===== config.mk =====
export PLATFORM = asap7
export DESIGN_NAME = ysyx_22041207_rd_arbiter
export DESIGN_NICKNAME = d
export VERILOG_FILES = /design/src/rtl/ysyx_22041207_rd_arbiter_pkg.sv /design/src/rtl/ysyx_22041207_rd_grant.sv /design/src/rtl/ysyx_22041207_rd_arbiter.sv
export SDC_FILE = /design/constraint.sdc
export NUM_CORES = 1
export LEC_CHECK = 0
export ABC_AREA = 0
export BUFFER_PORTS_ARGS = -buffer_cell BUFx3_ASAP7_75t_R
export CAP_MARGIN = 20
export CORE_ASPECT_RATIO = 0.7
export CORE_MARGIN = 1.2
export CORE_UTILIZATION = 45
export CORNER = WC
export DETAILED_ROUTE_END_ITERATION = 16
export HOLD_SLACK_MARGIN = 3.0
export PLACE_DENSITY = 0.94
export SLEW_MARGIN = 5
export SYNTH_ARGS = -nofsm -noshare
export SYNTH_HDL_FRONTEND = slang
export SYNTH_SLANG_ARGS = --single-unit

===== constraint.sdc =====
# times in ps, capacitances in fF
create_clock -name clk -period 620 [get_ports clk]
set_clock_uncertainty 15 [all_clocks]
set_input_delay 31 -clock clk [delete_from_list [all_inputs] [get_ports clk]]
set_output_delay 31 -clock clk [all_outputs]
set_load 2 [all_outputs]

===== src/rtl/ysyx_22041207_rd_arbiter_pkg.sv =====
// Shared types for the IF/MEM read arbiter: FSM state and transaction owner encoding.
package ysyx_22041207_rd_arbiter_pkg;

    typedef enum logic [1:0] {
        ST_IDLE = 2'd0,
        ST_ADDR = 2'd1,
        ST_DATA = 2'd2
    } state_e;

    typedef enum logic {
        OWN_IF  = 1'b0,
        OWN_MEM = 1'b1
    } owner_e;

endpackage


===== src/rtl/ysyx_22041207_rd_grant.sv =====
// Combinational IF/MEM grant with a saturating starve counter that lets IF
// through after STARVE_MAX back-to-back MEM wins.
module ysyx_22041207_rd_grant
    import ysyx_22041207_rd_arbiter_pkg::*;
#(
    parameter int STARVE_MAX = 2
) (
    input  logic clk,
    input  logic rst_n,
    input  logic idle_i,
    input  logic if_valid_i,
    input  logic mem_valid_i,
    output logic gnt_if_o,
    output logic gnt_mem_o
);

    localparam int CW = (STARVE_MAX < 1) ? 1 : $clog2(STARVE_MAX + 1);

    logic [CW-1:0] starve_q, starve_d;
    logic          if_forced;

    always_comb begin
        if_forced = (starve_q == CW'(STARVE_MAX));
        gnt_mem_o = idle_i && mem_valid_i && !(if_valid_i && if_forced);
        gnt_if_o  = idle_i && if_valid_i && !gnt_mem_o;
        starve_d  = starve_q;
        // Only counts while IF is actually waiting; any gap in IF demand forgives it.
        if (!if_valid_i || gnt_if_o) begin
            starve_d = '0;
        end else if (gnt_mem_o && !if_forced) begin
            starve_d = starve_q + CW'(1);
        end
    end

    always_ff @(posedge clk) begin
        if (!rst_n) begin
            starve_q <= '0;
        end else begin
            starve_q <= starve_d;
        end
    end

endmodule


===== src/rtl/ysyx_22041207_rd_arbiter.sv =====
// Two-master (IF, MEM) read arbiter onto a single AXI-style read channel,
// one transaction outstanding, with IF flush support that silently drains a fetch.
module ysyx_22041207_rd_arbiter
    import ysyx_22041207_rd_arbiter_pkg::*;
#(
    parameter int ADDR_W     = 64,
    parameter int DATA_W     = 64,
    parameter int STARVE_MAX = 2
) (
    input  logic              clk,
    input  logic              rst_n,
    input  logic              if_r_valid,
    output logic              if_r_ready,
    input  logic [ADDR_W-1:0] if_r_addr,
    input  logic [7:0]        if_r_size,
    input  logic              if_flush,
    output logic              if_data_valid,
    input  logic              if_data_ready,
    output logic [DATA_W-1:0] if_data,
    input  logic              mem_r_valid,
    output logic              mem_r_ready,
    input  logic [ADDR_W-1:0] mem_r_addr,
    input  logic [7:0]        mem_r_size,
    output logic              mem_data_valid,
    input  logic              mem_data_ready,
    output logic [DATA_W-1:0] mem_data,
    output logic              rx_r_valid_i,
    input  logic              rx_r_ready_o,
    output logic [ADDR_W-1:0] rx_r_addr_i,
    output logic [7:0]        rx_r_size_i,
    input  logic              rx_data_valid,
    output logic              rx_data_ready,
    input  logic [DATA_W-1:0] rx_data_read_o
);

    state_e            state_q, state_d;
    owner_e            owner_q, owner_d;
    logic              drop_q, drop_d;
    logic [ADDR_W-1:0] addr_q, addr_d;
    logic [7:0]        size_q, size_d;
    logic              gnt_if, gnt_mem;
    logic              if_own, drop_now;

    ysyx_22041207_rd_grant #(
        .STARVE_MAX (STARVE_MAX)
    ) u_grant (
        .clk         (clk),
        .rst_n       (rst_n),
        .idle_i      (state_q == ST_IDLE),
        .if_valid_i  (if_r_valid),
        .mem_valid_i (mem_r_valid),
        .gnt_if_o    (gnt_if),
        .gnt_mem_o   (gnt_mem)
    );

    assign rx_r_valid_i = (state_q == ST_ADDR);
    assign rx_r_addr_i  = addr_q;
    assign rx_r_size_i  = size_q;

    always_comb begin
        state_d        = state_q;
        owner_d        = owner_q;
        drop_d         = drop_q;
        addr_d         = addr_q;
        size_d         = size_q;
        if_r_ready     = rst_n && gnt_if;
        mem_r_ready    = rst_n && gnt_mem;
        if_data_valid  = 1'b0;
        mem_data_valid = 1'b0;
        if_data        = '0;
        mem_data       = '0;
        rx_data_ready  = 1'b0;
        if_own         = (owner_q == OWN_IF);
        // A flush landing in the same cycle as the data beat must already suppress it.
        drop_now       = drop_q || (if_own && if_flush);

        case (state_q)
            ST_IDLE: begin
                if (gnt_if || gnt_mem) begin
                    state_d = ST_ADDR;
                    owner_d = gnt_if ? OWN_IF : OWN_MEM;
                    addr_d  = gnt_if ? if_r_addr : mem_r_addr;
                    size_d  = gnt_if ? if_r_size : mem_r_size;
                    drop_d  = gnt_if && if_flush;
                end
            end
            ST_ADDR: begin
                drop_d = drop_now;
                if (rx_r_ready_o) begin
                    state_d = ST_DATA;
                end
            end
            ST_DATA: begin
                drop_d = drop_now;
                if (if_own) begin
                    if_data_valid = rx_data_valid && !drop_now;
                    if_data       = rx_data_read_o;
                    rx_data_ready = drop_now || if_data_ready;
                end else begin
                    mem_data_valid = rx_data_valid;
                    mem_data       = rx_data_read_o;
                    rx_data_ready  = mem_data_ready;
                end
                if (rx_data_valid && rx_data_ready) begin
                    state_d = ST_IDLE;
                    drop_d  = 1'b0;
                end
            end
            default: state_d = ST_IDLE;
        endcase

        if (!rst_n) begin
            if_data_valid  = 1'b0;
            mem_data_valid = 1'b0;
        end
    end

    always_ff @(posedge clk) begin
        if (!rst_n) begin
            state_q <= ST_IDLE;
            owner_q <= OWN_IF;
            drop_q  <= 1'b0;
            addr_q  <= '0;
            size_q  <= '0;
        end else begin
            state_q <= state_d;
            owner_q <= owner_d;
            drop_q  <= drop_d;
            addr_q  <= addr_d;
            size_q  <= size_d;
        end
    end

endmodule


===== asap7_excerpts/config.mk =====
# Excerpt of asap7/config.mk
# The design's config.mk overrides what is set with ?=.
export DONT_USE_CELLS          = *x1p*_ASAP7* *xp*_ASAP7*
export DONT_USE_CELLS          += SDF* ICG*
export PLACE_DENSITY ?= 0.60
export MIN_ROUTING_LAYER       ?= M2
export MIN_CLK_ROUTING_LAYER   ?= M4
export MAX_ROUTING_LAYER       ?= M7

===== asap7_excerpts/tech.lef =====
# Excerpt of asap7/lef/asap7_tech_1x_201209.lef
LAYER M1
  TYPE ROUTING ;
  DIRECTION VERTICAL ;
  PITCH 0.036 ;
  WIDTH 0.018 ;
END M1
LAYER M2
  TYPE ROUTING ;
  DIRECTION HORIZONTAL ;
  WIDTH 0.018 ;
  PITCH 0.045 0.036 ;
END M2
LAYER M3
  TYPE ROUTING ;
  DIRECTION VERTICAL ;
  PITCH 0.036 ;
  WIDTH 0.018 ;
END M3
LAYER M4
  TYPE ROUTING ;
  DIRECTION HORIZONTAL ;
  PITCH 0.048 ;
  WIDTH 0.024 ;
END M4
LAYER M5
  TYPE ROUTING ;
  DIRECTION VERTICAL ;
  PITCH 0.048 ;
  WIDTH 0.024 ;
END M5
LAYER M6
  TYPE ROUTING ;
  DIRECTION HORIZONTAL ;
  PITCH 0.064 ;
  WIDTH 0.032 ;
END M6
LAYER M7
  TYPE ROUTING ;
  DIRECTION VERTICAL ;
  PITCH 0.064 ;
  WIDTH 0.032 ;
  TYPE ROUTING ;
  DIRECTION VERTICAL ;
END M7
# Excerpt of asap7/lef/asap7sc7p5t_28_R_1x_220121a.lef
SITE asap7sc7p5t
  CLASS CORE ;
  SIZE 0.054 BY 0.270 ;
END asap7sc7p5t

===== asap7_excerpts/setRC.tcl =====
# Excerpt of asap7/setRC.tcl
# Resistance in kohm and capacitance in fF, per um of wire. Final timing uses extracted values instead.
set_layer_rc -layer M2 -resistance 4.62311E-02 -capacitance 1.84542E-01
set_layer_rc -layer M3 -resistance 3.63251E-02 -capacitance 1.53955E-01
set_layer_rc -layer M4 -resistance 2.03083E-02 -capacitance 1.89434E-01
set_layer_rc -layer M5 -resistance 1.93005E-02 -capacitance 1.71593E-01
set_layer_rc -layer M6 -resistance 1.18619E-02 -capacitance 1.76146E-01
set_layer_rc -layer M7 -resistance 1.25311E-02 -capacitance 1.47030E-01
set_wire_rc -signal -resistance 3.23151E-02 -capacitance 1.73323E-01
set_wire_rc -clock -resistance 5.13971E-02 -capacitance 1.44549E-01

===== asap7_excerpts/cells.lib =====
/* An excerpt, not the whole library; the values are those that the flow read. It holds, for a
   selection of cell families, the type with the most total area after synthesis of the first run.
   It also covers part of the worst setup path after layout of the first run. Delay tables are given
   for some arcs of that path, cut to the rows and columns near its slews and loads. The other
   tables are samples, cut to their first index points. All files have the units and conditions of
   the first. Other cells, attributes and tables are omitted. */
/* asap7/lib/NLDM/asap7sc7p5t_AO_RVT_SS_nldm_211120.lib.gz */
library (asap7sc7p5t_AO_RVT_SS_nldm_211120) {
  delay_model : table_lookup;
  capacitive_load_unit (1,ff);
  leakage_power_unit : "1pW";
  time_unit : "1ps";
  voltage_unit : "1V";
  nom_temperature : 100;
  nom_voltage : 0.63;
  operating_conditions (PVT_0P63V_100C) {
    process : 1;
    temperature : 100;
    voltage : 0.63;
  }
  cell (AO32x1_ASAP7_75t_R) {
    area : 0.11664;
    leakage_power () {
      value : 1602.66;
    }
    pin (Y) {
      direction : output;
      function : "(A1 * A2 * A3) + (B1 * B2)";
    }
    pin (A1) {
      direction : input;
      capacitance : 0.466978;
      rise_capacitance : 0.464106;
      fall_capacitance : 0.466978;
    }
    pin (A2) {
      direction : input;
      capacitance : 0.382854;
      rise_capacitance : 0.382854;
      fall_capacitance : 0.380172;
    }
    pin (A3) {
      direction : input;
      capacitance : 0.431154;
      rise_capacitance : 0.431154;
      fall_capacitance : 0.427334;
    }
    pin (B1) {
      direction : input;
      capacitance : 0.415392;
      rise_capacitance : 0.415392;
      fall_capacitance : 0.415157;
    }
    pin (B2) {
      direction : input;
      capacitance : 0.373094;
      rise_capacitance : 0.373094;
      fall_capacitance : 0.368904;
    }
  }
}
/* asap7/lib/NLDM/asap7sc7p5t_INVBUF_RVT_SS_nldm_220122.lib.gz */
library (asap7sc7p5t_INVBUF_RVT_SS_nldm_211120) {
  lu_table_template (delay_template_7x7_x1) {
    variable_1 : input_net_transition;
    variable_2 : total_output_net_capacitance;
  }
  cell (BUFx3_ASAP7_75t_R) {
    area : 0.08748;
    pin (Y) {
      direction : output;
      function : "A";
      timing () {
        related_pin : "A";
        timing_sense : positive_unate;
        timing_type : combinational;
        cell_rise (delay_template_7x7_x1) {
          index_1 ("10, 20");
          index_2 ("1.44, 2.88, 5.76");
          values ( \
            "23.3848, 27.1437, 33.8478", \
            "27.1431, 30.8771, 37.5719" \
          );
        }
      }
    }
    pin (A) {
      direction : input;
      capacitance : 0.587707;
      rise_capacitance : 0.587656;
      fall_capacitance : 0.587707;
    }
  }
  cell (INVx1_ASAP7_75t_R) {
    area : 0.04374;
    pin (Y) {
      direction : output;
      function : "!A";
      timing () {
        related_pin : "A";
        timing_sense : negative_unate;
        timing_type : combinational;
        cell_rise (delay_template_7x7_x1) {
          index_1 ("40, 80");
          index_2 ("2.88, 5.76");
          values ( \
            "36.9058, 55.3468", \
            "49.924, 70.5385" \
          );
        }
      }
    }
    pin (A) {
      direction : input;
      capacitance : 0.578766;
      rise_capacitance : 0.578766;
      fall_capacitance : 0.578112;
    }
  }
}
/* asap7/lib/NLDM/asap7sc7p5t_SEQ_RVT_SS_nldm_220123.lib */
library (asap7sc7p5t_SEQ_RVT_SS_nldm_220123) {
  lu_table_template (delay_template_7x7) {
    variable_1 : input_net_transition;
    variable_2 : total_output_net_capacitance;
  }
  power_lut_template (passive_power_template_7x1) {
    variable_1 : input_transition_time;
  }
  cell (DFFHQNx1_ASAP7_75t_R) {
    area : 0.2916;
    leakage_power () {
      value : 3148.24;
    }
    pin (QN) {
      direction : output;
      function : "IQN";
      timing () {
        related_pin : "CLK";
        timing_sense : non_unate;
        timing_type : rising_edge;
        cell_fall (delay_template_7x7) {
          index_1 ("20, 40");
          index_2 ("1.44, 2.88, 5.76, 11.52");
          values ( \
            "82.6789, 95.7604, 114.813, 145.952", \
            "89.5065, 102.591, 121.647, 152.842" \
          );
        }
      }
    }
    pin (CLK) {
      direction : input;
      capacitance : 0.446638;
      rise_capacitance : 0.446567;
      fall_capacitance : 0.446638;
      internal_power () {
        when : "(!D * !QN)";
        fall_power (passive_power_template_7x1) {
          index_1 ("5, 10, 20");
          values ( \
            "0.451302, 0.449199, 0.445102" \
          );
        }
      }
    }
    pin (D) {
      direction : input;
      capacitance : 0.524726;
      rise_capacitance : 0.524726;
      fall_capacitance : 0.518657;
    }
    ff (IQN,IQNN) {
      clocked_on : "CLK";
      next_state : "!D";
    }
  }
}
/* asap7/lib/NLDM/asap7sc7p5t_SIMPLE_RVT_SS_nldm_211120.lib.gz */
library (asap7sc7p5t_SIMPLE_RVT_SS_nldm_211120) {
  lu_table_template (delay_template_7x7_x1) {
    variable_1 : input_net_transition;
    variable_2 : total_output_net_capacitance;
  }
  cell (AND2x2_ASAP7_75t_R) {
    area : 0.08748;
    leakage_power () {
      value : 2258.46;
    }
    pin (Y) {
      direction : output;
      function : "(A * B)";
      timing () {
        related_pin : "B";
        timing_sense : positive_unate;
        timing_type : combinational;
        cell_rise (delay_template_7x7_x1) {
          index_1 ("80, 160");
          index_2 ("1.44, 2.88");
          values ( \
            "48.3686, 54.1786", \
            "61.0362, 67.081" \
          );
        }
      }
    }
    pin (A) {
      direction : input;
      capacitance : 0.447496;
      rise_capacitance : 0.447496;
      fall_capacitance : 0.437154;
    }
    pin (B) {
      direction : input;
      capacitance : 0.490388;
      rise_capacitance : 0.489888;
      fall_capacitance : 0.490388;
    }
  }
}

# == Use of the excerpt's cells after synthesis of the first run ==
# synth_cells_by_type
lib_cell,n,area_um2
DFFHQNx1,78,22.745
AND2x2,130,11.372
AO32x1,48,5.599
INVx1,80,3.499
BUFx3,2,0.175
other types (21),210,22.220
all cells,548,65.610

# == Slew, load and delay along the final worst setup path of the first run ==
# Loads are pin plus wire capacitance. Wire resistance can move a delay away from a plain table lookup.
# layout_launch
path_type,register to output
launch_clk_at_ps,91.9
# layout_path_arcs
lib_cell,pins,edges,wire_delay_in_ps,input_slew_ps,load_cap_fF,arc_delay_ps
DFFHQNx1,CLK -> QN,rise -> fall,0.0,37.2,4.80,114.0
INVx1,A -> Y,fall -> rise,0.7,76.7,3.46,52.9
AND3x1,B -> Y,rise -> rise,0.2,67.1,10.08,109.2
BUFx5,A -> Y,rise -> rise,3.0,158.5,24.36,98.5
AND2x2,B -> Y,rise -> rise,7.9,88.4,1.05,48.1
BUFx3,A -> Y,rise -> rise,0.1,18.1,2.25,28.4
# layout_path_end
t_arrival_ps,555.1
required_time_ps,574.0
setup_slack_ps,18.9

==> impl_metrics.csv, run 1 <==
group,metric,value,unit
routing,drc,0,
layout,postLayoutCoreUtil,83.9,%
timing,period_share,97.0,%
placed_design,globalplace.congestion,0.585,
worst_hold_path,min_path_type,"in -> reg",
floorplanning,fp.dieArea,210,um^2
worst_setup_path,cp_slowest_cell,"DFFHQNx1",
routing,ant_nets,0,
synthesis,avgSynthCellArea,0.120,um^2
clocking,cts_root_buffer,"BUFx4",
synthesis,ys_top_cells_by_area,"DFFHQNx1 (35%), AND2x2 (17%), AO32x1 (8.5%), OA21x2 (7.8%), NOR2x1 (7.2%)",
routing,first_iter_violations,170,
timing,fmax,1660,MHz
worst_setup_path,max_stage_delay,114,ps
routing,num_vias,8441,
synthesis,synthCells,548,
layout,seq_area,22.7,um^2
placed_design,hpwl,2.16,mm
layout,n_fill_cell,517,
synthesis,syn_nets,765,
layout,fin_area,117,um^2
timing,fin_tns_setup,0,ps
power,p_sw,0.110,mW
synthesis,synth_warnings,1,
floorplanning,die_w,16.8,um
floorplanning,start_util,47.0,%
synthesis,synth_top_area_share,34.7,%
clocking,cts_tree,"built",
routing,wl,3.29,mm
global_routing,overflow,0,
routing,dr_wl_m4,555,um
timing,worstMarginPinSlew,276,ps
timing,finalSetupViolCount,0,
synthesis,ys_seq_area_share,34.7,%
layout,final_common_cell,"BUFx3",
layout,fin_nets,1353,
power,internal_power,0.261,mW
clocking,cts_max_level,3,
floorplanning,rows,36,
routing,m3WireLength,1.47,mm
worst_setup_path,crit_required,574,ps
floorplanning,io_pins,423,
run_status,status,"complete, no violations",
worst_setup_path,worstPathBufferInverterCount,3,
routing,wl_m2,835,um
power,leakagePower,2050,nW
worst_setup_path,arrival,555,ps
floorplanning,die_y,12.5,um
timing,rsz0062_at_grt,"false",
layout,syn_to_final_growth,78.6,%
timing,relSlewSlack,13.8,%
power,switching_share,29.4,%
worst_setup_path,crit_family,"buffers and inverters",
timing,slew_violations,0,
clocking,clk_pin_slew_worst_paths,43,ps
placed_design,post_dp_cell_area,100,um^2
job,cap_violations,0,
power,max-vdd-ir-drop,0.00186,V
layout,layout_common_cells,"BUFx3 (423), BUFx2 (205), AND2x2 (130)",
routing,drtPass1Iterations,4,
clocking,cts_made_buffers,9,
routing,viasPerCell,6.96,
floorplanning,coreArea,140,um^2
timing,min_period,601,ps
synthesis,syn-cell-area,65.6,um^2
synthesis,ys_seq_elements,78,
clocking,cts_setup_buffers,0,
timing,hold_viol,0,
routing,wl_per_cell,2.71,um
clocking,cts_max_path_buffers,2,
worst_setup_path,startpoint_type,"flip-flop",
layout,antenna_cells,0,
placed_design,numPortBuffers,422,
worst_setup_path,crit_path_end_kind,"output pin",
layout,multi_input_area,34.4,um^2
power,power_frac_comb,36.9,%
global_routing,grt_pass1_wl,4.69,mm
synthesis,synth_cell_types,26,
clocking,insertion_delay,92,ps
synthesis,synth_top_area_cell,"DFFHQNx1",
layout,drive_above_1_share,75.4,%
power,clkPwrFrac,25.5,%
global_routing,track_usage,18.3,%
global_routing,grt_pass1_vias,8227,
power,seqPwrFrac,37.6,%
clocking,clkSinkCount,78,
power,p_total,0.373,mW
global_routing,grt_start_max_net_pins,50,
power,power_per_cell_area,3180,mW/mm^2
worst_setup_path,cp_max_fo,39,
worst_setup_path,worstPathCellList,"INVx1 > AND3x1 > BUFx5 > AND2x2 > BUFx3",
worst_setup_path,critical_path_class,"reg -> out",
cell families after synthesis:
family                 Yosys count  share of synthesized area [%]
buffers and inverters          133                           12.9
DFF                             78                           34.7
and+or+nand+nor                203                           27.4
AOI/OAI and AO/OA              134                           25.0
per-layer routing:
metal	share of wire [%]	GRT usage (%)
M2	25	31.7
M3	45	36.7
M4	17	9.13
M5	13	12.7
M6	0.061	0
M7	0	0
power groups by stage:
stage               Combinational (mW)  Sequential (mW)  Clock [mW]
floorplan                       0.0642            0.142           0
global placement                 0.110            0.144           0
detailed placement               0.110            0.144           0
CTS                              0.133            0.139      0.0940
global route                     0.142            0.140      0.0978
finish                           0.138            0.140      0.0952
cells in the mapped netlist:
cell type    n
AND2x2     130
INVx1       80
DFFHQNx1    78
NOR2x1      54
OA21x2      50
AO32x1      48
BUFx2       42
AO222x2     25
AND3x1      10
BUFx12f      4
OA211x2      4
AO21x1       3
BUFx6f       3
AND2x4       2
BUFx3        2
NAND2x1      2
OR3x1        2
AND3x2       1
AND5x1       1
AOI211x1     1
AOI21x1      1
BUFx4f       1
BUFx5        1
NOR2x2       1
OA31x2       1
OAI21x1      1
per-stage QoR:
stage / std cells / hold WS, ps / worst slack [ps]
after floorplan: 548 / 38.3 / 242
after global placement: 998 / 59.2 / 118
after detailed placement: 998 / 59.3 / 110
after CTS: 1212 / 4.63 / 34.9
after global routing: 1212 / 3.99 / 2.18
final: 1212 / 8.74 / 18.9
registers in the layout, summed over array words and instances, names as in the netlist:
signal,cells
u_grant.starve_q,2
drop_q,1
rx_r_size_i,8
owner_q,1
state_q,2
rx_r_addr_i,64
what timing repair did:
action                                 in CTS  in global routing
hold buffers                              199                  0
resized for setup                           0                  0
endpoints found under the hold margin      76                  0
tightest hold or removal path: stages:
cell    delay [ps]
BUFx3           21
AO32x1          28
OA21x2          36
BUFx2           27
worst paths after layout:
| check | from | to | slack [ps] | depth (start not counted) |
|---|---|---|---|---|
| hold / removal | mem_r_addr[42] | rx_r_addr_i[42] | 9 | 4 |
| setup reg to reg | state_q[0] | rx_r_addr_i[23] | 65 | 6 |
| hold reg to reg | rx_r_addr_i[36] | rx_r_addr_i[36] | 100 | 2 |
| setup / recovery | state_q[1] | if_data[32] | 19 | 5 |
layout make-up:
class / instances / area share [%]
clock inverter: 2 / 0.187
timing repair buffer: 630 / 44.6
sequential: 78 / 19.4
inverter: 80 / 2.99
clock buffer: 13 / 1.69
multi-input combinational: 337 / 29.4
tap: 72 / 1.79
No activity file was read; power rests on OpenSTA's default activity.
==> run 2: changes to the inputs <==
--- a/config.mk
+++ b/config.mk
@@ -9,7 +9,6 @@
 export BUFFER_PORTS_ARGS = -buffer_cell BUFx3_ASAP7_75t_R
 export CAP_MARGIN = 20
 export CORE_ASPECT_RATIO = 0.7
-export CORE_MARGIN = 1.2
 export CORE_UTILIZATION = 45
 export CORNER = WC
 export DETAILED_ROUTE_END_ITERATION = 16
==> run 2 against run 1 <==
Core utilization decreased by 0.81 points; first-iteration DRC count is 26% lower; sequential cell count stayed put; critical path depth is the same; die area is 5.5% lower; power is 0.30% lower; critical endpoint is now if_data[61]; largest cell class unchanged.
==> impl_metrics.csv, run 2 (synthesis results as in run 1) <==
group,metric,value,unit
run_status,status,"complete, no violations",
power,seqPwrFrac,37.7,%
timing,hold_viol,0,
routing,viasPerCell,6.74,
worst_hold_path,min_path_type,"in -> reg",
floorplanning,fp.dieArea,199,um^2
power,power_per_cell_area,3120,mW/mm^2
clocking,insertion_delay,94,ps
layout,postLayoutCoreUtil,83.1,%
worst_setup_path,cp_max_fo,49,
timing,rsz0062_at_grt,"false",
placed_design,numPortBuffers,422,
worst_setup_path,critical_path_class,"reg -> out",
timing,period_share,96.7,%
timing,fin_tns_setup,0,ps
clocking,cts_setup_buffers,0,
power,internal_power,0.256,mW
clocking,cts_hold_buf,204,
worst_setup_path,startpoint_type,"flip-flop",
global_routing,grt_pass1_wl,4.41,mm
clocking,cts_max_level,3,
worst_setup_path,arrival,553,ps
timing,min_period,599,ps
clocking,cts_resized,0,
job,cap_violations,0,
timing,relSlewSlack,9.26,%
worst_setup_path,crit_path_end_kind,"output pin",
worst_setup_path,crit_required,574,ps
layout,drive_above_1_share,75.9,%
clocking,cts_made_buffers,9,
worst_hold_path,hold_end,"state_q[0]",
layout,layout_common_cells,"BUFx3 (423), BUFx2 (230), AND2x2 (130)",
worst_hold_path,worstHoldStart,"rx_r_ready_o",
power,clkPwrFrac,24.4,%
layout,syn_to_final_growth,81.8,%
routing,wl,3.15,mm
worst_setup_path,r2r_end,"rx_r_addr_i[23]",
timing,fmax,1670,MHz
worst_setup_path,r2r_start,"state_q[0]",
routing,wl_per_cell,2.53,um
layout,antenna_cells,0,
layout,final_common_cell,"BUFx3",
clocking,cts_tree,"built",
routing,first_iter_violations,125,
power,switching_share,30.7,%
power,p_sw,0.114,mW
layout,fin_nets,1379,
timing,slew_violations,0,
routing,num_vias,8365,
global_routing,track_usage,17.9,%
global_routing,overflow,0,
global_routing,grt_start_max_net_pins,50,
floorplanning,start_util,45.7,%
placed_design,globalplace.congestion,0.636,
layout,largest_reg_flops,64,
clocking,cts_root_buffer,"BUFx4",
floorplanning,rows,37,
timing,worstMarginPinSlew,290,ps
global_routing,grt_pass1_vias,8021,
floorplanning,io_pins,423,
floorplanning,die_y,12.1,um
power,max-vdd-ir-drop,0.00169,V
routing,ant_nets,0,
worst_setup_path,reg2reg_setup_slack,62,ps
power,leakagePower,2090,nW
worst_hold_path,min_path_cells,5,
worst_setup_path,reg2reg_depth,7,
clocking,cts_max_path_buffers,2,
clocking,clkSinkCount,78,
routing,drtPass1Iterations,4,
timing,finalSetupViolCount,0,
floorplanning,die_w,16.4,um
clocking,clk_pin_slew_worst_paths,41,ps
routing,drc,0,
placed_design,hpwl,2.06,mm
power,power_frac_comb,38.0,%
floorplanning,coreArea,143,um^2
[run 2: cell types whose count changed in the layout (fill, tap and decap cells not counted), sizes merged]
cell and change:
CKINVDC +1, BUF +24, INV +2
[run 2: per-stage QoR]
step / instances / area, um^2 / total power, mW / setup slack (ps) / hold slack [ps]
floorplan: 548 / 65.6 / 0.207 / 242 / 38.3
global placement: 999 / 101 / 0.253 / 136 / 59.1
detailed placement: 999 / 101 / 0.254 / 128 / 59.2
CTS: 1219 / 118 / 0.364 / 26.8 / -13.6
global route: 1241 / 119 / 0.379 / 0.239 / 6.84
finish: 1241 / 119 / 0.372 / 20.5 / 8.81
[run 2: critical path, stage by stage, from the launching register on]
cell and delay, ps:
DFFHQNx1 113, INVx1 52, AND3x1 120, BUFx6f 87, AND2x2 48, BUFx3 29
[run 2: power groups by stage]
stage	combinational (mW)	clock [mW]	sequential [mW]
global placement	0.110	0	0.144
CTS	0.134	0.0903	0.139
global route	0.145	0.0938	0.140
finish	0.141	0.0906	0.140
floorplan	0.0642	0	0.142
detailed placement	0.111	0	0.144
[run 2: worst max-delay path by stage]
stage | start | end | slack (ps) | cells past startpoint
after detailed placement | state_q[0] | rx_r_addr_i[41] | 128 | 5
after global routing | state_q[1] | if_data[61] | 0.2 | 5
after floorplan | state_q[1] | rx_r_addr_i[30] | 242 | 6
after global placement | state_q[0] | state_q[0] | 136 | 5
after CTS | state_q[1] | if_data[61] | 27 | 5
final | state_q[1] | if_data[61] | 21 | 5
[run 2: routing by layer]
layer | vias up | wire length [um] | global-route usage [%]
M5 | 0 | 306 | 9.80
M3 | 913 | 1530 | 37.7
M1 | 3069 | - | -
M2 | 4076 | 856 | 31.0
M7 | - | 0 | 0
M4 | 307 | 454 | 9.35
M6 | 0 | 0 | 0
[run 2: layout make-up]
class / count / area (um^2)
Fill cell: 549 / 24.2
Multi-Input combinational cell: 337 / 34.4
Tap cell: 74 / 2.16
Inverter: 80 / 3.50
Timing Repair Buffer: 656 / 54.2
Clock inverter: 5 / 0.729
Clock buffer: 11 / 1.56
Sequential cell: 78 / 22.7
==> run 3: changes to the inputs <==
--- a/config.mk
+++ b/config.mk
@@ -9,7 +9,7 @@
 export BUFFER_PORTS_ARGS = -buffer_cell BUFx3_ASAP7_75t_R
 export CAP_MARGIN = 20
 export CORE_ASPECT_RATIO = 0.7
-export CORE_UTILIZATION = 45
+export CORE_UTILIZATION = 49
 export CORNER = WC
 export DETAILED_ROUTE_END_ITERATION = 16
 export HOLD_SLACK_MARGIN = 3.0
@@ -17,4 +17,6 @@
 export SLEW_MARGIN = 5
 export SYNTH_ARGS = -nofsm -noshare
 export SYNTH_HDL_FRONTEND = slang
+export SYNTH_HIERARCHICAL = 1
+export SYNTH_MINIMUM_KEEP_SIZE = 0
 export SYNTH_SLANG_ARGS = --single-unit
==> run 3 against run 2 <==
Design area down 1.5%; clock-buffer cell count did not move; combinational power is 35% higher; non-clock buffer count fell by 140; clock power fell by 17%; core utilization fell by 13 points; global-route usage down 5.1 points; via count fell by 7.3%; power is 15% higher; cell count is 0.81% lower; sequential share of layout area is 0.28 points higher; routed wire length shrank 20%; largest cell class unchanged; largest power group unchanged.
==> impl_metrics.csv, run 3 <==
group,metric,value,unit
run_status,status,"complete, no violations",
clocking,cts_root_buffer,"BUFx4",
global_routing,overflow,0,
clocking,cts_setup_buffers,0,
clocking,cts_hold_buf,79,
timing,fmax,1750,MHz
routing,wl,2.52,mm
power,power_per_cell_area,3650,mW/mm^2
worst_setup_path,cp_max_fo,65,
routing,viasPerCell,6.30,
synthesis,synth.most_common_cell,"AND2x2",
routing,first_iter_violations,103,
clocking,cts_resized,0,
worst_setup_path,arrival,525,ps
floorplanning,die_w,17.6,um
placed_design,globalplace.congestion,0.577,
synthesis,ys_seq_area_share,27.1,%
synthesis,synthCells,748,
synthesis,synth_top_area_share,27.1,%
clocking,cts_max_path_buffers,2,
floorplanning,rows,40,
floorplanning,die_y,12.9,um
synthesis,syn_nets,965,
power,p_total,0.429,mW
synthesis,synth-main-ff-cell,"DFFHQNx1",
placed_design,numPortBuffers,422,
clocking,insertion_delay,92,ps
synthesis,syn-cell-area,83.9,um^2
global_routing,grt_start_max_net_pins,81,
synthesis,ys_seq_elements,78,
synthesis,synth_warnings,33,
placed_design,hpwl,1.93,mm
layout,final_cells,1231,
layout,fin_nets,1363,
layout,layout_common_cells,"BUFx3 (424), AND2x2 (203), BUFx2 (85)",
routing,drtPass1Iterations,3,
timing,worstMarginPinSlew,255,ps
clocking,clk_pin_slew_worst_paths,45,ps
timing,min_period,571,ps
synthesis,synthArstFlopShare,0,%
worst_hold_path,min_path_type,"in -> reg",
worst_setup_path,critical_path_class,"reg -> out",
synthesis,synth_top_area_cell,"DFFHQNx1",
synthesis,ys_top_cells_by_area,"DFFHQNx1 (27%), AND2x2 (21%), BUFx6f (12%), OA211x2 (10%), AO21x1 (8.0%)",
layout,antenna_cells,0,
global_routing,track_usage,12.9,%
floorplanning,io_pins,423,
clocking,cts_made_buffers,9,
worst_setup_path,crit_required,574,ps
synthesis,synth_common_cells,"AND2x2 (203), INVx1 (82), DFFHQNx1 (78), AO21x1 (77)",
layout,drive_above_1_share,71.0,%
clocking,clkSinkCount,78,
routing,num_vias,7754,
global_routing,grt_pass1_wl,3.75,mm
floorplanning,start_util,49.7,%
timing,slew_violations,0,
layout,largest_reg_flops,64,
timing,rsz0062_at_grt,"false",
timing,fin_tns_setup,0,ps
timing,finalSetupViolCount,0,
clocking,cts_max_level,3,
synthesis,avgSynthCellArea,0.112,um^2
global_routing,grt_pass1_vias,7616,
worst_setup_path,crit_path_end_kind,"output pin",
routing,wl_per_cell,2.04,um
synthesis,synth_cell_types,23,
job,cap_violations,0,
timing,period_share,92.0,%
routing,ant_nets,0,
routing,drc,0,
clocking,cts_tree,"built",
floorplanning,fp.dieArea,228,um^2
layout,final_common_cell,"BUFx3",
floorplanning,coreArea,169,um^2
worst_setup_path,startpoint_type,"flip-flop",
power,leakagePower,2010,nW
power,max-vdd-ir-drop,0.00168,V
layout,syn_to_final_growth,40.2,%
timing,hold_viol,0,
timing,relSlewSlack,20.3,%
placed_design,dp.cells,1135,
## run 3: cell count changes after synthesis, moves of 5 or more
cell,delta
BUFx3,+8
OA211x2,+71
AO32x1,-48
BUFx2,+6
AND2x2,+73
NOR2x1,-49
AO21x1,+74
AO222x2,-25
NAND2x1,+73
BUFx6f,+67
AND4x1,+5
AND3x1,-5
OA21x2,-50
## run 3: worst max-delay path: stages (launching register included)
cell and delay [ps]:
DFFHQNx1 107, INVx1 57, AND3x1 49, BUFx3 103
AND2x2 66, BUFx3 30
## run 3: cells by family (layout without fill, tap and decap cells)
| kind of cell | count (synthesis) | after routing | synth area share (%) |
|---|---|---|---|
| buf+inv | 213 | 616 | 22.1 |
| simple gates | 301 | 301 | 31.7 |
| compound gates | 156 | 156 | 19.1 |
| flops | 78 | 78 | 27.1 |
## run 3: stage by stage
| stage | hold WS, ps | cell area [um^2] | setup slack (ps) | util [%] |
|---|---|---|---|---|
| after floorplan | 29.9 | 83.8 | 131 | - |
| after global placement | 57.3 | 110 | 84.7 | 65.2 |
| after detailed placement | 59.8 | 110 | 79.9 | 65.2 |
| after CTS | 4.35 | 117 | 57.9 | 69.7 |
| after global routing | 7.48 | 118 | 29.0 | 69.7 |
| final | 12.7 | 118 | 49.4 | 69.7 |
## run 3: path summary, 6_finish.rpt
path / startpoint / to / slack, ps / cells after the start
max: state_q[1] / mem_data[29] / 49 / 5
min: if_r_addr[2] / rx_r_addr_i[2] / 13 / 4
max reg2reg: state_q[1] / rx_r_addr_i[11] / 64 / 8
min reg2reg: rx_r_addr_i[17] / rx_r_addr_i[17] / 109 / 2
## run 3: layer usage
metal,GRT usage (%),up-vias,routed length [um]
M3,26.3,677,1150
M1,-,3083,-
M4,7.38,250,400
M7,0,-,0
M6,0,0,0
M2,24.2,3744,761
M5,5.22,0,209
## run 3: cell type report
type	count	area, um^2
clock buffer	11	1.15
clock inverter	5	0.700
timing repair buffer	516	44.3
sequential	78	22.7
tap	80	2.33
multi-input combinational	457	42.5
inverter	84	3.75
fill	822	51.0
## run 3: power by group
group | internal [mW] | switching [mW]
sequential | 0.149 | 0.0141
combinational | 0.107 | 0.0826
clock | 0.0291 | 0.0458
